## src/rtl/audio_frame_ctrl.sv

```systemverilog
// audio_frame_ctrl: frame scheduler for the audio engine.
// On each accepted frame tick the mic samples are snapshotted and written to the
// audio-input RAM one channel per cycle at {chan, frame}. The sequencer is then
// held in reset for RESET_CYCLES cycles, released, and the block waits for done.
// In host mode the RAM write port and the frame index are handed to the host
// through a combinational mux.
module audio_frame_ctrl #(
    parameter  int CHANNELS     = 8,
    parameter  int FRAMES       = 64,
    parameter  int RESET_CYCLES = 3,
    localparam int CHAN_W       = $clog2(CHANNELS),
    localparam int FRAME_W      = $clog2(FRAMES),
    localparam int AUDIO_W      = CHAN_W + FRAME_W
) (
    input  logic                  i_ck,
    input  logic                  i_rst,
    input  logic                  i_frame_tick,
    input  logic [16*CHANNELS-1:0] i_mic_data,
    input  logic                  i_host_mode,
    input  logic [FRAME_W-1:0]    i_host_frame,
    input  logic                  i_host_we,
    input  logic [AUDIO_W-1:0]    i_host_waddr,
    input  logic [15:0]           i_host_wdata,
    input  logic                  i_host_kick,
    input  logic                  i_engine_done,
    input  logic                  i_clr_overrun,
    output logic                  o_ram_we,
    output logic [AUDIO_W-1:0]    o_ram_waddr,
    output logic [15:0]           o_ram_wdata,
    output logic [FRAME_W-1:0]    o_frame,
    output logic                  o_engine_rst_n,
    output logic                  o_busy,
    output logic                  o_overrun
);

    typedef enum logic [1:0] {
        IDLE  = 2'd0,
        WRITE = 2'd1,
        KICK  = 2'd2,
        RUN   = 2'd3
    } state_t;

    state_t                      r_state;
    logic [FRAME_W-1:0]          r_frame_cnt;
    logic [CHAN_W-1:0]           r_chan;
    logic [CHANNELS-1:0][15:0]   r_snap;
    logic [3:0]                  r_kcnt;
    logic                        r_eng_rst_n;
    logic                        r_busy;
    logic                        r_overrun;

    logic                        w_cap_tick;
    logic                        w_tick_late;
    logic                        w_last_chan;
    logic                        w_last_kick;

    // Ticks only count in capture mode; any tick seen outside IDLE is late.
    assign w_cap_tick  = i_frame_tick && !i_host_mode;
    assign w_tick_late = w_cap_tick && (r_state != IDLE);
    assign w_last_chan = (r_chan == CHAN_W'(CHANNELS - 1));
    assign w_last_kick = (r_kcnt == 4'(RESET_CYCLES - 1));

    // Frame sequencing FSM with registered engine reset, busy and overrun.
    always_ff @(posedge i_ck or negedge i_rst) begin
        if (!i_rst) begin
            r_state     <= IDLE;
            r_frame_cnt <= '0;
            r_chan      <= '0;
            r_snap      <= '0;
            r_kcnt      <= '0;
            r_eng_rst_n <= 1'b0;
            r_busy      <= 1'b0;
            r_overrun   <= 1'b0;
        end else begin
            // Set has priority over clear so a late tick is never lost.
            if (w_tick_late)
                r_overrun <= 1'b1;
            else if (i_clr_overrun)
                r_overrun <= 1'b0;

            case (r_state)
                IDLE: begin
                    if (w_cap_tick) begin
                        r_frame_cnt <= r_frame_cnt + 1'b1;
                        r_snap      <= i_mic_data;
                        r_chan      <= '0;
                        r_state     <= WRITE;
                        r_busy      <= 1'b1;
                    end else if (i_host_mode && i_host_kick) begin
                        r_kcnt      <= '0;
                        r_eng_rst_n <= 1'b0;
                        r_state     <= KICK;
                        r_busy      <= 1'b1;
                    end
                end
                WRITE: begin
                    // Host takeover aborts the capture; the frame is left partial.
                    if (i_host_mode) begin
                        r_state <= IDLE;
                        r_busy  <= 1'b0;
                    end else begin
                        r_chan <= r_chan + 1'b1;
                        if (w_last_chan) begin
                            r_kcnt      <= '0;
                            r_eng_rst_n <= 1'b0;
                            r_state     <= KICK;
                        end
                    end
                end
                KICK: begin
                    if (w_last_kick) begin
                        r_eng_rst_n <= 1'b1;
                        r_state     <= RUN;
                    end else begin
                        r_kcnt <= r_kcnt + 1'b1;
                    end
                end
                RUN: begin
                    // A real-time tick abandons the current engine run.
                    if (w_cap_tick) begin
                        r_frame_cnt <= r_frame_cnt + 1'b1;
                        r_snap      <= i_mic_data;
                        r_chan      <= '0;
                        r_state     <= WRITE;
                    end else if (i_engine_done) begin
                        r_state <= IDLE;
                        r_busy  <= 1'b0;
                    end
                end
                default: begin
                    r_state <= IDLE;
                    r_busy  <= 1'b0;
                end
            endcase
        end
    end

    // RAM port and frame index: host path is a same-cycle mux.
    always_comb begin
        if (i_host_mode) begin
            o_ram_we    = i_host_we;
            o_ram_waddr = i_host_waddr;
            o_ram_wdata = i_host_wdata;
            o_frame     = i_host_frame;
        end else begin
            o_ram_we    = (r_state == WRITE);
            o_ram_waddr = {r_chan, r_frame_cnt};
            o_ram_wdata = r_snap[r_chan];
            o_frame     = r_frame_cnt;
        end
    end

    assign o_engine_rst_n = r_eng_rst_n;
    assign o_busy         = r_busy;
    assign o_overrun      = r_overrun;

endmodule

```

## config.mk

```make
export PLATFORM = asap7
export DESIGN_NAME = audio_frame_ctrl
export DESIGN_NICKNAME = d
export VERILOG_FILES = /design/src/rtl/audio_frame_ctrl.sv
export SDC_FILE = /design/constraint.sdc
export NUM_CORES = 1
export LEC_CHECK = 0
export BUFFER_PORTS_ARGS = -buffer_cell BUFx2_ASAP7_75t_R
export CAP_MARGIN = 20
export CORE_ASPECT_RATIO = 1.5
export CORE_MARGIN = 0.5
export CORE_UTILIZATION = 40
export CORNER = BC
export DETAILED_ROUTE_END_ITERATION = 10
export GPL_TIMING_DRIVEN = 0
export PLACE_DENSITY = 0.66
export SYNTH_ARGS = -nofsm -noshare
export SYNTH_HDL_FRONTEND = slang
export SYNTH_SLANG_ARGS = --single-unit
```

## constraint.sdc

```tcl
# times in ps, capacitances in fF
create_clock -name i_ck -period 209 [get_ports i_ck]
set_clock_uncertainty 15 [all_clocks]
set_input_delay 0 -clock i_ck [delete_from_list [all_inputs] [get_ports i_ck]]
set_output_delay 0 -clock i_ck [all_outputs]
set_load 1 [all_outputs]
```

## Word-level counts from Yosys, hierarchy flattened

Cells that the tools add are included.
Widths: inputs -> output; s select.

- $add $sub $neg: 3
- Equality and inequality tests: 18
- Mux-type cells: 37
- Magnitude comparators: 1
- Reduce and logical (&&, ||, !) cells: 17

Operator list:

| operator | number |
|---|---|
| $bmux 16 s3 | 1 |
| $mux 16 | 2 |
| $mux 4 | 5 |
| $ne 2x2->1 const B | 9 |
| $mux 2 | 7 |
| $mux 1 | 13 |
| $pmux 4 s3 | 1 |
| $reduce_and 6->1 | 2 |
| $mux 9 | 1 |
| $ne 3x3->1 const B | 3 |
| $pmux 2 s4 | 1 |
| $add 6x1->6 const B | 1 |
| $mux 3 | 2 |
| $mux 6 | 1 |
| $pmux 1 s3 | 2 |
| $pmux 3 s2 | 1 |
| $reduce_bool 2->1 | 3 |
| $reduce_bool 3->1 | 2 |
| $reduce_and 5->1 | 1 |
| $add 4x1->4 const B | 1 |
| $eq 2x2->1 const B | 2 |
| $eq 4x2->1 const B | 1 |
| $lt 3x4->1 const B | 1 |
| $reduce_and 4->1 | 1 |
| other kinds (10) | 12 |

- Bits of input ports: 167
- Flip-flop bits (word level): 146

## Depth between registers and ports, before layout

Gate-level depths: netlist of run 1.

- Depth after elaboration: 4
- Depth in mapped cells: 7
- Gate-level depth less buffers: 4

## Worst setup path after synthesis of run 1

No wires, ideal clock.

- Path type: flip-flop to flip-flop
- Start point: register r_state[1]
- End point: register r_frame_cnt[4]
- Data required time: 179.3 ps
- Setup time: 14.7 ps
- Stages on the path, launching flop included: 7
- Buffers on the path: 2
- Slack: 3.7 ps
- Data arrival time: 175.6 ps
- Path through: DFFASRHQNx1 BUFx6f XOR2x2 OR3x1 BUFx4f OR5x1 XOR2x2

- Longest elaborated chain between the ends: 3
- Elaborated cells between the ends (all ways): 4
- Classes of those cells: 1 x eq/ne; 3 x reduce/logical

RTL lines:

| what | RTL line | text |
|---|---|---|
| start, declared | 43 | `state_t r_state;` |
| start signal, assigned | 66 | `r_state <= IDLE;` |
| start signal, assigned | 87 | `r_state <= WRITE;` |
| start signal, assigned | 92 | `r_state <= KICK;` |
| $eq 2x2->1 or $logic_not 2->1 (tied branches) | 81 | `case (r_state)` |
| $reduce_or 2->1 (no line) (*) | - |  |
| $reduce_and 2->1 (no line) (*) | - |  |
| end signal, assigned | 84 | `r_frame_cnt <= r_frame_cnt + 1'b1;` |
| end signal, assigned | 121 | `r_frame_cnt <= r_frame_cnt + 1'b1;` |
| end, declared | 44 | `logic [FRAME_W-1:0] r_frame_cnt;` |

Every way passes the cells marked *; elsewhere a longest branch is shown, timed or not.
A chain may end at the register's enable or synchronous reset.

## Worst setup path in the final report of run 1

- Start point: register r_chan[1]
- End point: output o_ram_wdata[11]

- Longest elaborated chain between the ends: 3

RTL lines:

| what | RTL line | text |
|---|---|---|
| start, declared | 45 | `logic [CHAN_W-1:0] r_chan;` |
| start signal, assigned | 102 | `r_chan <= r_chan + 1'b1;` |
| $bmux 16 s3 | 148 | `o_ram_wdata = r_snap[r_chan];` |
| $mux 16 (implied by the code) | 148 |  |
| $mux 16 | 140 | `if (i_host_mode) begin` |
| end, declared | 29 | `output logic [15:0] o_ram_wdata,` |

No other way between the ends. The select of a mux whose other input is x is not followed.

==> results of run 1 <==
==> worst max-delay path by stage <==
| stage | endpoint | cells past startpoint | start | slack, ps |
|---|---|---|---|---|
| finish | o_ram_wdata[11] | 8 | r_chan[1]$_DFFE_PN0P_ | -58 |
| global route | o_ram_wdata[5] | 8 | r_chan[1]$_DFFE_PN0P_ | -66 |
| CTS | o_ram_wdata[1] | 7 | r_chan[1]$_DFFE_PN0P_ | -54 |
| detailed placement | o_ram_wdata[2] | 7 | r_chan[0]$_DFFE_PN0P_ | -10 |
| global placement | o_ram_wdata[2] | 7 | r_chan[0]$_DFFE_PN0P_ | -9 |
| floorplan | r_frame_cnt[4]$_DFFE_PN0P_ | 6 | r_state[1]$_DFFE_PN0P_ | 4 |
==> critical path, delay by kind of cell, from the launching register on <==
kind	cells	cell delay (ps)
AND/OR/NAND/NOR	1	7
buffers and inverters	4	63
AO/OA/AOI/OAI	3	70
flip-flops	1	42
==> Yosys cell counts (2+ instances only) <==
cell and number:
BUFx6f 2, XNOR2x2 2, XOR2x2 5, AND4x1 4, OA211x2 66, AO32x1 4
OR4x1 4, AND3x1 3, BUFx3 18, INVx1 80, AO21x1 150, DFFASRHQNx1 146
BUFx2 39, OR3x1 8, OAI21x1 2, AND2x2 70, OR2x2 4, NOR2x1 71
BUFx4f 2, NAND2x1 68, OA33x2 16, OA21x2 21
==> cells in the final DEF, fill, tap and decap left out, drive strengths merged, types with 2 or more instances in the layout <==
| cell | instances |
|---|---|
| DFFASRHQN | 146 |
| BUF | 893 |
| AND3 | 3 |
| AO32 | 4 |
| AND2 | 70 |
| OR3 | 8 |
| NAND2 | 68 |
| OR4 | 4 |
| OA33 | 16 |
| INV | 87 |
| OR2 | 4 |
| OA211 | 66 |
| TIEHI | 146 |
| OA21 | 21 |
| XOR2 | 5 |
| OAI21 | 2 |
| XNOR2 | 2 |
| AND4 | 4 |
| AO21 | 150 |
| NOR2 | 71 |
==> layer usage <==
| layer | vias to the layer above | GRT usage | wire [um] |
|---|---|---|---|
| M4 | 153 | 0.02753 | 439 |
| M7 | - | 0 | 0 |
| M2 | 6379 | 0.2698 | 1163 |
| M6 | 0 | 0 | 0 |
| M5 | 0 | 0.03448 | 153 |
| M3 | 1049 | 0.2930 | 2202 |
| M1 | 4471 | - | - |
==> stage by stage <==
step                      std cells  setup WS [ps]  hold slack, ps
after floorplan                 939          3.702          -31.90
after global placement         1290         -8.813         -0.3008
after detailed placement       1292         -10.08          -2.469
after CTS                      1604         -54.03          -50.55
after global routing           1928         -65.51          -31.68
final                          1928         -58.01          -30.08
==> power groups by stage <==
stage                     Clock (mW)  Sequential (mW)  Combinational (mW)
after detailed placement           0             2.11                2.71
after CTS                       1.04             2.09                2.99
after floorplan                    0             2.06                2.20
final                           1.04             2.11                3.25
after global routing            1.07             2.13                3.35
after global placement             0             2.12                2.68
==> final cells by class <==
cell class                      count  area, um2  area share
Timing Repair Buffer              809      60.11      0.3162
Buffer                             59      6.328     0.03329
Sequential cell                   146      55.35      0.2911
Clock inverter                      7     0.5395    0.002838
Tie cell                          146      6.386     0.03359
Multi-Input combinational cell    506      48.80      0.2567
Inverter                           80      3.587     0.01887
Clock buffer                       25      4.622     0.02431
Tap cell                          150      4.374     0.02301
==> repair_timing <==
item	4_1_cts	5_1_grt
hold endpoints to repair	291	144
cloned	4	0
setup buffers	9	2
pin swaps	4	6
hold buffers	268	323
gates resized for setup	63	15
setup endpoints to repair	101	146
==> registers in the layout, indices dropped and copies added, names as in the netlist <==
register	count
r_state	2
o_busy	1
r_kcnt	4
r_frame_cnt	6
o_overrun	1
o_engine_rst_n	1
r_chan	3
r_snap	128
==> cells by family after synthesis <==
logic type      Yosys count  synth area share
buf+inv                 141           0.07504
flops                   146            0.4920
other cells               1         0.0003888
fa+ha+maj                 1          0.001166
simple gates            235            0.1853
xor+xnor                  7          0.009979
compound gates          263            0.2361
==> metrics.md, run 1 <==
| Metric | Value |
|---|---|
| Setup CP Type | `reg2out` |
| Combinational fraction of design power | `0.508` |
| Final hold slack | `-30.08 ps` |
| Starting density of the core | `0.4083` |
| Sink Count | `146` |
| Fin crit share | `1.278` |
| CP Launch Type | `flop` |
| Via count | `12,050` |
| Final instance area | `190.1 um2` |
| Critical path fanouts, max | `10` |
| Cells on worst reg2reg path | `6` |
| Root buf cell | `BUFx4` |
| Rel. slew slack | `0.6284` |
| Final net count | `1,932` |
| Worst hold start | `i_mic_data[100]` |
| DP Area | `138.5 um2` |
| Seq/Total Area, Yosys | `0.4920` |
| Avg Inst Size Synth | `0.1417 um2` |
| Hpwl dp | `2390 um` |
| Synth area leader | `DFFASRHQNx1` |
| Total power | `6.402 mW` |
| Int Power | `4.153 mW` |
| Setup violators final | `124` |
| Max Cap Viol | `0` |
| Hold Crit Class | `in2reg` |
| Netlist cell types | `31` |
| Number of vias per cell | `6.251` |
| First-pass GRT wire length | `5002 um` |
| Number of CTS-inserted buffers | `17` |
| Crit path DAT | `252 ps` |
| Worst setup margin | `-58.01 ps` |
| Required time worst endpoint | `194 ps` |
| Num rows | `75` |
| Pre-antenna DRT Iters | `4` |
| Core area | `275.6 um2` |
| Net Sw Frac | `0.3512` |
| Setup Total Neg Slack | `-2077 ps` |
| Share of layout cells above drive strength 1 | `0.6142` |
| Drt total wl | `3959 um` |
| FF-to-FF End | `r_snap[6]$_DFFE_PN0P_` |
| Die Y | `21.54 um` |
| Psw | `2.249 mW` |
| Clk Latency, worst-skew pair | `62 ps` |
| PortBufs | `201` |
| Share of the synthesized area in the top cell type | `0.4920` |
| Leak | `100.7 nW` |
| H-tree levels | `4` |
| DRC | `0` |
| Grt ovf | `0` |
| Worst path slowest cell | `DFFASRHQNx1` |
| Maximum vdd drop | `11.11 mV` |
| Die ar. | `316.5 um2` |
| Area Growth Syn to Fin | `68.97%` |
| Sequential share of power | `0.329` |
| Status | `finished, violations left` |
| Tmin final | `267.0 ps` |
| Reg clk slew, reported paths | `12 ps` |
| Synth area leaders | `DFFASRHQNx1 (49%), AO21x1 (12%), OA211x2 (6.8%)` |
| WHS Path Cells | `5` |
| Launching point of the worst reg2reg path | `r_state[0]$_DFFE_PN0P_` |
| Worst Tran Pin Value | `118.9 ps` |
| Max Freq | `3745 MHz` |
| Synth warnings | `1` |
| Cell mode on critical path | `BUFx12f` |
| RSZ-0062 raised after global routing | `yes` |
| Crit path cell chain | `BUFx6f -> BUFx12f -> BUFx12f -> NAND2x1 -> OA211x2 -> OA33x2 -> OA21x2 -> BUFx3` |
| Top_reg_cell synth | `DFFASRHQNx1` |
| Yosys reg bits | `146` |
| Clock Path Buffers | `2` |
| Worst path max stage delay | `42 ps` |
| Largest net degree at the start of global routing | `62` |
| Crit path capture type | `output port` |
| Failing checks | `hold timing, setup timing` |
| Final hold vios | `58` |
| Clock network fraction of total power | `0.163` |
| IO Pins | `202` |
| Slew Viols, Final | `0` |
| Ys async rst share | `1.000` |
| GR Util All Layers | `0.1290` |
| Fin util | `0.6898` |
| Antenna cells | `0` |
| Initial DRC count | `328` |
| Pwr Density | `33,680 nW/um2` |
| Cell Area, Synth | `112.5 um2` |
| Post-Synthesis Cells | `794` |
| Setup slack, reg-to-reg | `-16 ps` |
| DRT antenna net count | `0` |
| Avg WL per Cell | `2.053 um` |
| Die X | `14.69 um` |
| Final GP Congestion | `0.6515` |
| Fillers | `1,284` |
| Hold Path Sink | `r_snap[100]$_DFFE_PN0P_` |
| Number of global-route vias before repair | `9,850` |
| CTS tree | `done` |
Note: power is estimated with default switching activity, not from simulation.
==> run 2: changes to the inputs <==
--- a/config.mk
+++ b/config.mk
@@ -5,7 +5,7 @@
 export SDC_FILE = /design/constraint.sdc
 export NUM_CORES = 1
 export LEC_CHECK = 0
-export BUFFER_PORTS_ARGS = -buffer_cell BUFx2_ASAP7_75t_R
+export BUFFER_PORTS_ARGS = -buffer_cell BUFx3_ASAP7_75t_R
 export CAP_MARGIN = 20
 export CORE_ASPECT_RATIO = 1.5
 export CORE_MARGIN = 0.5
@@ -14,6 +14,7 @@
 export DETAILED_ROUTE_END_ITERATION = 10
 export GPL_TIMING_DRIVEN = 0
 export PLACE_DENSITY = 0.66
+export SETUP_SLACK_MARGIN = 50.0
 export SYNTH_ARGS = -nofsm -noshare
 export SYNTH_HDL_FRONTEND = slang
 export SYNTH_SLANG_ARGS = --single-unit
==> run 2 against run 1 <==
Effect of this change: the run still ends with hold timing, setup timing unresolved; final cell count is 3.3% higher; utilization is 7.7 points higher; clock-buffer cell count stayed put; routed wire length is 12% higher; sequential power is 3% higher; combinational power is 26% higher; sequential cell count stayed put; maximum frequency hardly changed; sequential share of layout area is 2.9 points lower; global-route usage is 0.40 points higher; critical path type unchanged; highest routed layer is now M6.
==> metrics.md, run 2 (synthesis gave the netlist of run 1 again) <==
| Metric | Value |
|---|---|
| Area Growth Syn to Fin | `87.94%` |
| FF-to-FF End | `r_snap[118]$_DFFE_PN0P_` |
| Initial DRC count | `266 (-19%)` |
| Setup CP Type | `reg2out` |
| Rel. slew slack | `0.3742 (-0.2542)` |
| Critical path fanouts, max | `10 (unchanged)` |
| Max Cap Viol | `0 (unchanged)` |
| Most common cell after layout, fill and taps aside | `BUFx2` |
| Via count | `12,710 (+5.5%)` |
| Maximum vdd drop | `11.42 mV (+2.7%)` |
| Top Registers | `r_snap: 128 flops, r_frame_cnt: 6 flops, r_kcnt: 4 flops` |
| Pre-antenna DRT Iters | `6 (+2)` |
| Clock Path Buffers | `2 (unchanged)` |
| Worst path slowest cell | `DFFASRHQNx1` |
| Number of CTS-inserted buffers | `17 (unchanged)` |
| Crit path DAT | `252 ps (about the same)` |
| Most frequent cells in the layout | `BUFx2 (618), BUFx3 (232), AO21x1 (150), DFFASRHQNx1 (146), TIEHIx1 (146)` |
| Worst path max stage delay | `42 ps (about the same)` |
| Antenna cells | `0 (unchanged)` |
| First-pass GRT wire length | `5099 um (+1.9%)` |
| Final hold vios | `56 (-3.4%)` |
| Delay-heaviest family, CP | `compound AO/OA/AOI/OAI gates` |
| Leak | `127.2 nW (+26%)` |
| Cell mode on critical path | `BUFx3` |
| IO Pins | `202 (unchanged)` |
| Pwr Density | `34,550 nW/um2 (+2.6%)` |
| Reg clk slew, reported paths | `12 ps (about the same)` |
| Hpwl dp | `2484 um (+3.9%)` |
| Worst hold start | `i_frame_tick` |
| CP Launch Type | `flop` |
| Fin crit share | `1.279 (about the same)` |
| Sink Count | `146 (unchanged)` |
| Worst Tran Pin Value | `200.3 ps (+81.36 ps)` |
| Final net count | `1,996 (+3.3%)` |
| Hold Crit Class | `in2reg` |
| DRT antenna net count | `0 (unchanged)` |
| Tmin final | `267.2 ps (+0.1982 ps)` |
| Die ar. | `316.5 um2 (unchanged)` |
| Final GP Congestion | `0.6284 (-3.5%)` |
| RSZ-0062 raised after global routing | `yes` |
| Number of vias per cell | `6.380 (+2.1%)` |
| H-tree levels | `4 (unchanged)` |
| Setup WS pre-CTS | `-4.888 ps (+5.193 ps)` |
| Cell count after placement | `1,292 (unchanged)` |
| Setup Total Neg Slack | `-2186 ps (-109.4 ps)` |
| Largest net degree at the start of global routing | `54 (-13%)` |
| GR Util All Layers | `0.1331 (+0.004032)` |
| Drt total wl | `4427 um (+12%)` |
| Failing checks | `hold timing, setup timing` |
| Core area | `275.6 um2 (unchanged)` |
| Fin util | `0.7672 (+0.07741)` |
| Number of global-route vias before repair | `9,783 (-0.68%)` |
| PortBufs | `201 (unchanged)` |
| Status | `finished, violations left` |
| DRC | `0 (unchanged)` |
| Setup violators final | `133 (+7.3%)` |
| WHS Path Cells | `4 (-1)` |
| Setup slack, reg-to-reg | `-23 ps (-8 ps)` |
| Final hold slack | `-37.17 ps (-7.084 ps)` |
| Die Y | `21.54 um (unchanged)` |
| Worst setup margin | `-58.21 ps (-0.1982 ps)` |
| Required time worst endpoint | `194 ps (about the same)` |
| Launching point of the worst reg2reg path | `r_state[0]$_DFFE_PN0P_` |
| Share of layout cells above drive strength 1 | `0.6602 (+0.04598)` |
| Cells on worst reg2reg path | `9 (+3)` |
| Die X | `14.69 um (unchanged)` |
| Starting density of the core | `0.4083 (unchanged)` |
| Max Freq | `3742 MHz (about the same)` |
| Clk Latency, worst-skew pair | `63 ps (about the same)` |
| Post-route insts no fill | `1,992 (+3.3%)` |
| Slew Viols, Final | `0 (unchanged)` |
| Num rows | `75 (unchanged)` |
| Largest register by flop count | `r_snap` |
| Hold Path Sink | `o_overrun$_DFFE_PN0P_` |
| Root buf cell | `BUFx4` |
| Crit path cell chain | `BUFx6f -> BUFx12f -> BUFx3 -> OA211x2 -> OA33x2 -> OA21x2 -> BUFx3` |
| Avg WL per Cell | `2.222 um (+8.2%)` |
| Sum of buffers and inverters on the critical path | `4 (unchanged)` |
| Crit path capture type | `output port` |
| Grt ovf | `0 (unchanged)` |
| Fillers | `1,167 (-9.1%)` |
| Max FFs per register | `128 (unchanged)` |
| CTS tree | `done` |
## run 2: changes by cell type in the layout (fill, tap and decap cells not counted), moves of 39 or more
cell    change
NOR2x2     +60
AND2x2     -39
BUFx2     -183
NOR2x1     -60
AND2x4     +39
BUFx3     +191
## run 2: how the worst max path moves through the flow
stage,endpoint,startpoint,cells after the start,slack (ps)
after floorplan,r_frame_cnt[4]$_DFFE_PN0P_,r_state[1]$_DFFE_PN0P_,6,11
after global placement,r_snap[64]$_DFFE_PN0P_,r_state[1]$_DFFE_PN0P_,7,-5
after detailed placement,r_snap[62]$_DFFE_PN0P_,r_state[1]$_DFFE_PN0P_,7,-5
after CTS,o_ram_wdata[3],r_chan[1]$_DFFE_PN0P_,7,-56
after global routing,o_ram_wdata[3],r_chan[1]$_DFFE_PN0P_,8,-64
final,o_ram_wdata[5],r_chan[1]$_DFFE_PN0P_,7,-58
## run 2: per-stage QoR
| step | power [mW] | cell area [um2] |
|---|---|---|
| 2_1_floorplan | 4.577 | 124.9 |
| 3_3_place_gp | 5.192 | 146.9 |
| 3_5_place_dp | 5.215 | 147.5 |
| 4_1_cts | 6.513 | 175.0 |
| 5_1_grt | 7.447 | 211.4 |
| 6_report | 7.305 | 211.4 |
## run 2: tightest hold or removal path, stage by stage
cell and delay, ps:
BUFx3 10, BUFx2 12, BUFx2 14, AO32x1 17
## run 2: power breakdown
group	internal, mW	switching (mW)	total, mW
clock network	0.622	0.426	1.05
registers	1.75	0.415	2.17
logic	2.36	1.73	4.09
total	4.74	2.57	7.30
## run 2: layout make-up
class	count	area, um2	share of cell area
clock inverter	7	0.5540	0.002621
tap	150	4.374	0.02069
buffer	61	10.24	0.04841
timing repair buffer	871	71.63	0.3388
tie	146	6.386	0.03020
inverter	80	3.689	0.01745
sequential	146	55.35	0.2618
clock buffer	25	4.622	0.02186
multi-input combinational	506	54.59	0.2582
## run 2: routing by layer
layer / global-route usage / vias up / wire length [um]
M2: 0.2776 / 6797 / 1221
M6: 0 / 0 / 4
M7: 0 / - / 0
M3: 0.2947 / 1127 / 2482
M4: 0.03400 / 183 / 525
M5: 0.04093 / 4 / 193
M1: - / 4598 / -
## run 2: timing repair
item / CTS / global route
setup buffers: 10 / 34
hold endpoints to repair: 291 / 139
endpoints found under the setup margin: 176 / 178
pin swaps: 24 / 29
gates cloned: 4 / 18
gates resized for setup: 49 / 144
hold buffers: 268 / 334
==> run 3: changes to the inputs <==
--- a/config.mk
+++ b/config.mk
@@ -13,7 +13,7 @@
 export CORNER = BC
 export DETAILED_ROUTE_END_ITERATION = 10
 export GPL_TIMING_DRIVEN = 0
-export PLACE_DENSITY = 0.66
+export PLACE_DENSITY = 0.63
 export SETUP_SLACK_MARGIN = 50.0
 export SYNTH_ARGS = -nofsm -noshare
 export SYNTH_HDL_FRONTEND = slang
==> constraint.sdc (replaced) <==
# times in ps, capacitances in fF
create_clock -name i_ck -period 307 [get_ports i_ck]
set_clock_uncertainty 15 [all_clocks]
set_input_delay 0 -clock i_ck [delete_from_list [all_inputs] [get_ports i_ck]]
set_output_delay 0 -clock i_ck [all_outputs]
set_load 1 [all_outputs]
==> run 3 against run 2 <==
Effect of this change: combinational power is 37% lower; critical path type unchanged; routed wire length is 15% lower; cell area is 9.6% lower; sequential share of layout area is 2.8 points higher; clock-buffer cell count is 1 lower; utilization is 7.3 points lower; register-to-register slack better by 85 ps; die area stayed put; the flow finishes with violations (hold timing); sequential cell count stayed put; non-clock buffer count is 75 lower; first-iteration DRC count is 17% higher; clock power is 33% lower; largest cell class unchanged.
==> metrics.md, run 3 (synthesis gave the netlist of run 1 again) <==
| Metric | Value |
|---|---|
| Clock Path Buffers | `2 (unchanged)` |
| Slew Viols, Final | `0 (unchanged)` |
| Max FFs per register | `128 (unchanged)` |
| Share of layout cells above drive strength 1 | `0.6099 (-0.05030)` |
| Worst Tran Pin Value | `145.8 ps (-54.45 ps)` |
| Final net count | `1,921 (-3.8%)` |
| Launching point of the worst reg2reg path | `r_state[1]$_DFFE_PN0P_` |
| Number of CTS-inserted buffers | `17 (unchanged)` |
| Rel. slew slack | `0.5443 (+0.1702)` |
| Setup CP Type | `reg2out` |
| Status | `finished, violations left` |
| WHS Path Cells | `5 (+1)` |
| Root buf cell | `BUFx4` |
| Sum of buffers and inverters on the critical path | `4 (unchanged)` |
| Starting density of the core | `0.4083 (unchanged)` |
| Grt M3 use | `0.2924 (-0.002282)` |
| Most common cell after layout, fill and taps aside | `BUFx2` |
| Drt total wl | `3743 um (-15%)` |
| First-pass GRT wire length | `4949 um (-2.9%)` |
| Worst path max stage delay | `42 ps (about the same)` |
| Clk Latency, worst-skew pair | `64 ps (about the same)` |
| CP Launch Type | `flop` |
| Avg WL per Cell | `1.954 um (-12%)` |
| Sink Count | `146 (unchanged)` |
| Crit path capture type | `output port` |
| IO Pins | `202 (unchanged)` |
| Final hold slack | `-29.72 ps (+7.450 ps)` |
| Setup Total Neg Slack | `0 ps (+2186 ps)` |
| GR Util All Layers | `0.1294 (-0.003701)` |
| Pwr Density | `24,580 nW/um2 (-29%)` |
| Fillers | `1,335 (+14%)` |
| Critical path fanouts, max | `7 (-3)` |
| Cells on worst reg2reg path | `9 (unchanged)` |
| CTS tree | `done` |
| Worst path slowest cell | `DFFASRHQNx1` |
| H-tree levels | `4 (unchanged)` |
| Via count | `11,750 (-7.6%)` |
| Largest net degree at the start of global routing | `58 (+7.4%)` |
| Initial DRC count | `310 (+17%)` |
| Worst setup margin | `39.20 ps (+97.41 ps)` |
| RSZ-0062 raised after global routing | `yes` |
| Post-route insts no fill | `1,916 (-3.8%)` |
| Crit path DAT | `253 ps (about the same)` |
| Die Y | `21.54 um (unchanged)` |
| Tmin final | `267.8 ps` |
| GR peak layer | `M3` |
| Largest register by flop count | `r_snap` |
| DRT antenna net count | `0 (unchanged)` |
| Grt M4 use | `0.02968 (-0.004313)` |
| Cell mode on critical path | `BUFx12f` |
| Hold Crit Class | `in2reg` |
| Cell count after placement | `1,292 (unchanged)` |
| Hpwl dp | `2457 um (-1.1%)` |
| Crit path cell chain | `BUFx6f -> BUFx12f -> BUFx12f -> NAND2x1 -> OA211x2 -> OA33x2 -> OA21x2 -> BUFx3` |
| Worst hold start | `i_mic_data[3]` |
| Max Cap Viol | `0 (unchanged)` |
| Number of vias per cell | `6.131 (-3.9%)` |
| FF-to-FF End | `r_snap[41]$_DFFE_PN0P_` |
| Delay-heaviest family, CP | `compound AO/OA/AOI/OAI gates` |
| Leak | `104.0 nW (-18%)` |
| Failing checks | `hold timing` |
| DRC | `0 (unchanged)` |
| Fin crit share | `0.8723` |
| Num rows | `75 (unchanged)` |
| Setup slack, reg-to-reg | `62 ps (+85 ps)` |
| Max Freq | `3734 MHz` |
| Grt M2 use | `0.2691 (-0.008533)` |
| Setup violators final | `0 (-100%)` |
| Die X | `14.69 um (unchanged)` |
| Reg clk slew, reported paths | `12 ps (about the same)` |
| PortBufs | `201 (unchanged)` |
| Total power | `4.700 mW (-36%)` |
| Setup WS pre-CTS | `82.61 ps (+87.50 ps)` |
| Number of global-route vias before repair | `9,695 (-0.90%)` |
| Area Growth Syn to Fin | `69.96%` |
| Final hold vios | `95 (+70%)` |
| Top Registers | `r_snap: 128 flops, r_frame_cnt: 6 flops, r_kcnt: 4 flops` |
| Hold Path Sink | `r_snap[3]$_DFFE_PN0P_` |
| Antenna cells | `0 (unchanged)` |
| Most frequent cells in the layout | `BUFx2 (618), BUFx3 (222), AO21x1 (150), DFFASRHQNx1 (146), TIEHIx1 (146)` |
| Final GP Congestion | `0.6265 (-0.30%)` |
| Pre-antenna DRT Iters | `4 (-2)` |
| Die ar. | `316.5 um2 (unchanged)` |
| Maximum vdd drop | `6.484 mV (-43%)` |
| Core area | `275.6 um2 (unchanged)` |
| Required time worst endpoint | `292 ps (+98 ps)` |
| Grt ovf | `0 (unchanged)` |
[run 3: where the power goes]
part           total [mW]  internal, mW  switching, mW
combinational        2.56          1.49           1.07
sequential           1.43          1.19          0.236
clock               0.707         0.416          0.291
total                4.70          3.10           1.60
[run 3: how the worst max path moves through the flow]
stage | start | endpoint | cells past startpoint
floorplan | r_state[1]$_DFFE_PN0P_ | r_frame_cnt[4]$_DFFE_PN0P_ | 6
global placement | r_chan[0]$_DFFE_PN0P_ | o_ram_wdata[0] | 7
detailed placement | r_chan[0]$_DFFE_PN0P_ | o_ram_wdata[0] | 7
CTS | r_chan[1]$_DFFE_PN0P_ | o_ram_wdata[5] | 8
global route | r_chan[1]$_DFFE_PN0P_ | o_ram_wdata[15] | 8
finish | r_chan[1]$_DFFE_PN0P_ | o_ram_wdata[15] | 8
[run 3: worst register-to-register path, delay by kind of cell, from the launching register on]
family / cells / stage delay [ps]
AO/OA/AOI/OAI: 1 / 16
flip-flops: 1 / 42
buffers and inverters: 5 / 98
XOR/XNOR: 1 / 29
AND/OR/NAND/NOR: 2 / 37
[run 3: repair_timing]
| action | in CTS | in global routing |
|---|---|---|
| setup buffers | 1 | 0 |
| endpoints found under the setup margin | 16 | 17 |
| gates cloned | 1 | 2 |
| gates resized for setup | 27 | 13 |
| hold endpoints to repair | 291 | 145 |
| hold buffers | 267 | 322 |
[run 3: cell type report]
class                           count  area (um2)  area share
Tie cell                          146       6.386     0.03340
Tap cell                          150       4.374     0.02288
Timing Repair Buffer              796       61.72      0.3228
Inverter                           80       3.543     0.01853
Buffer                             61       6.080     0.03180
Clock inverter                      7      0.5686    0.002974
Multi-Input combinational cell    506       48.68      0.2546
Sequential cell                   146       55.35      0.2895
Clock buffer                       24       4.505     0.02356
[run 3: per-layer routing]
layer / wire length, um / vias up
M7: 0 / -
M6: 0 / 0
M5: 112 / 0
M4: 401 / 127
M3: 2080 / 850
M2: 1148 / 6322
M1: - / 4448
[run 3: per-stage QoR]
step	area (um2)	util
finish	191.2	0.6939
detailed placement	141.4	0.5133
global route	191.2	0.6939
CTS	166.9	0.6058
global placement	140.8	0.5110
floorplan	118.8	-
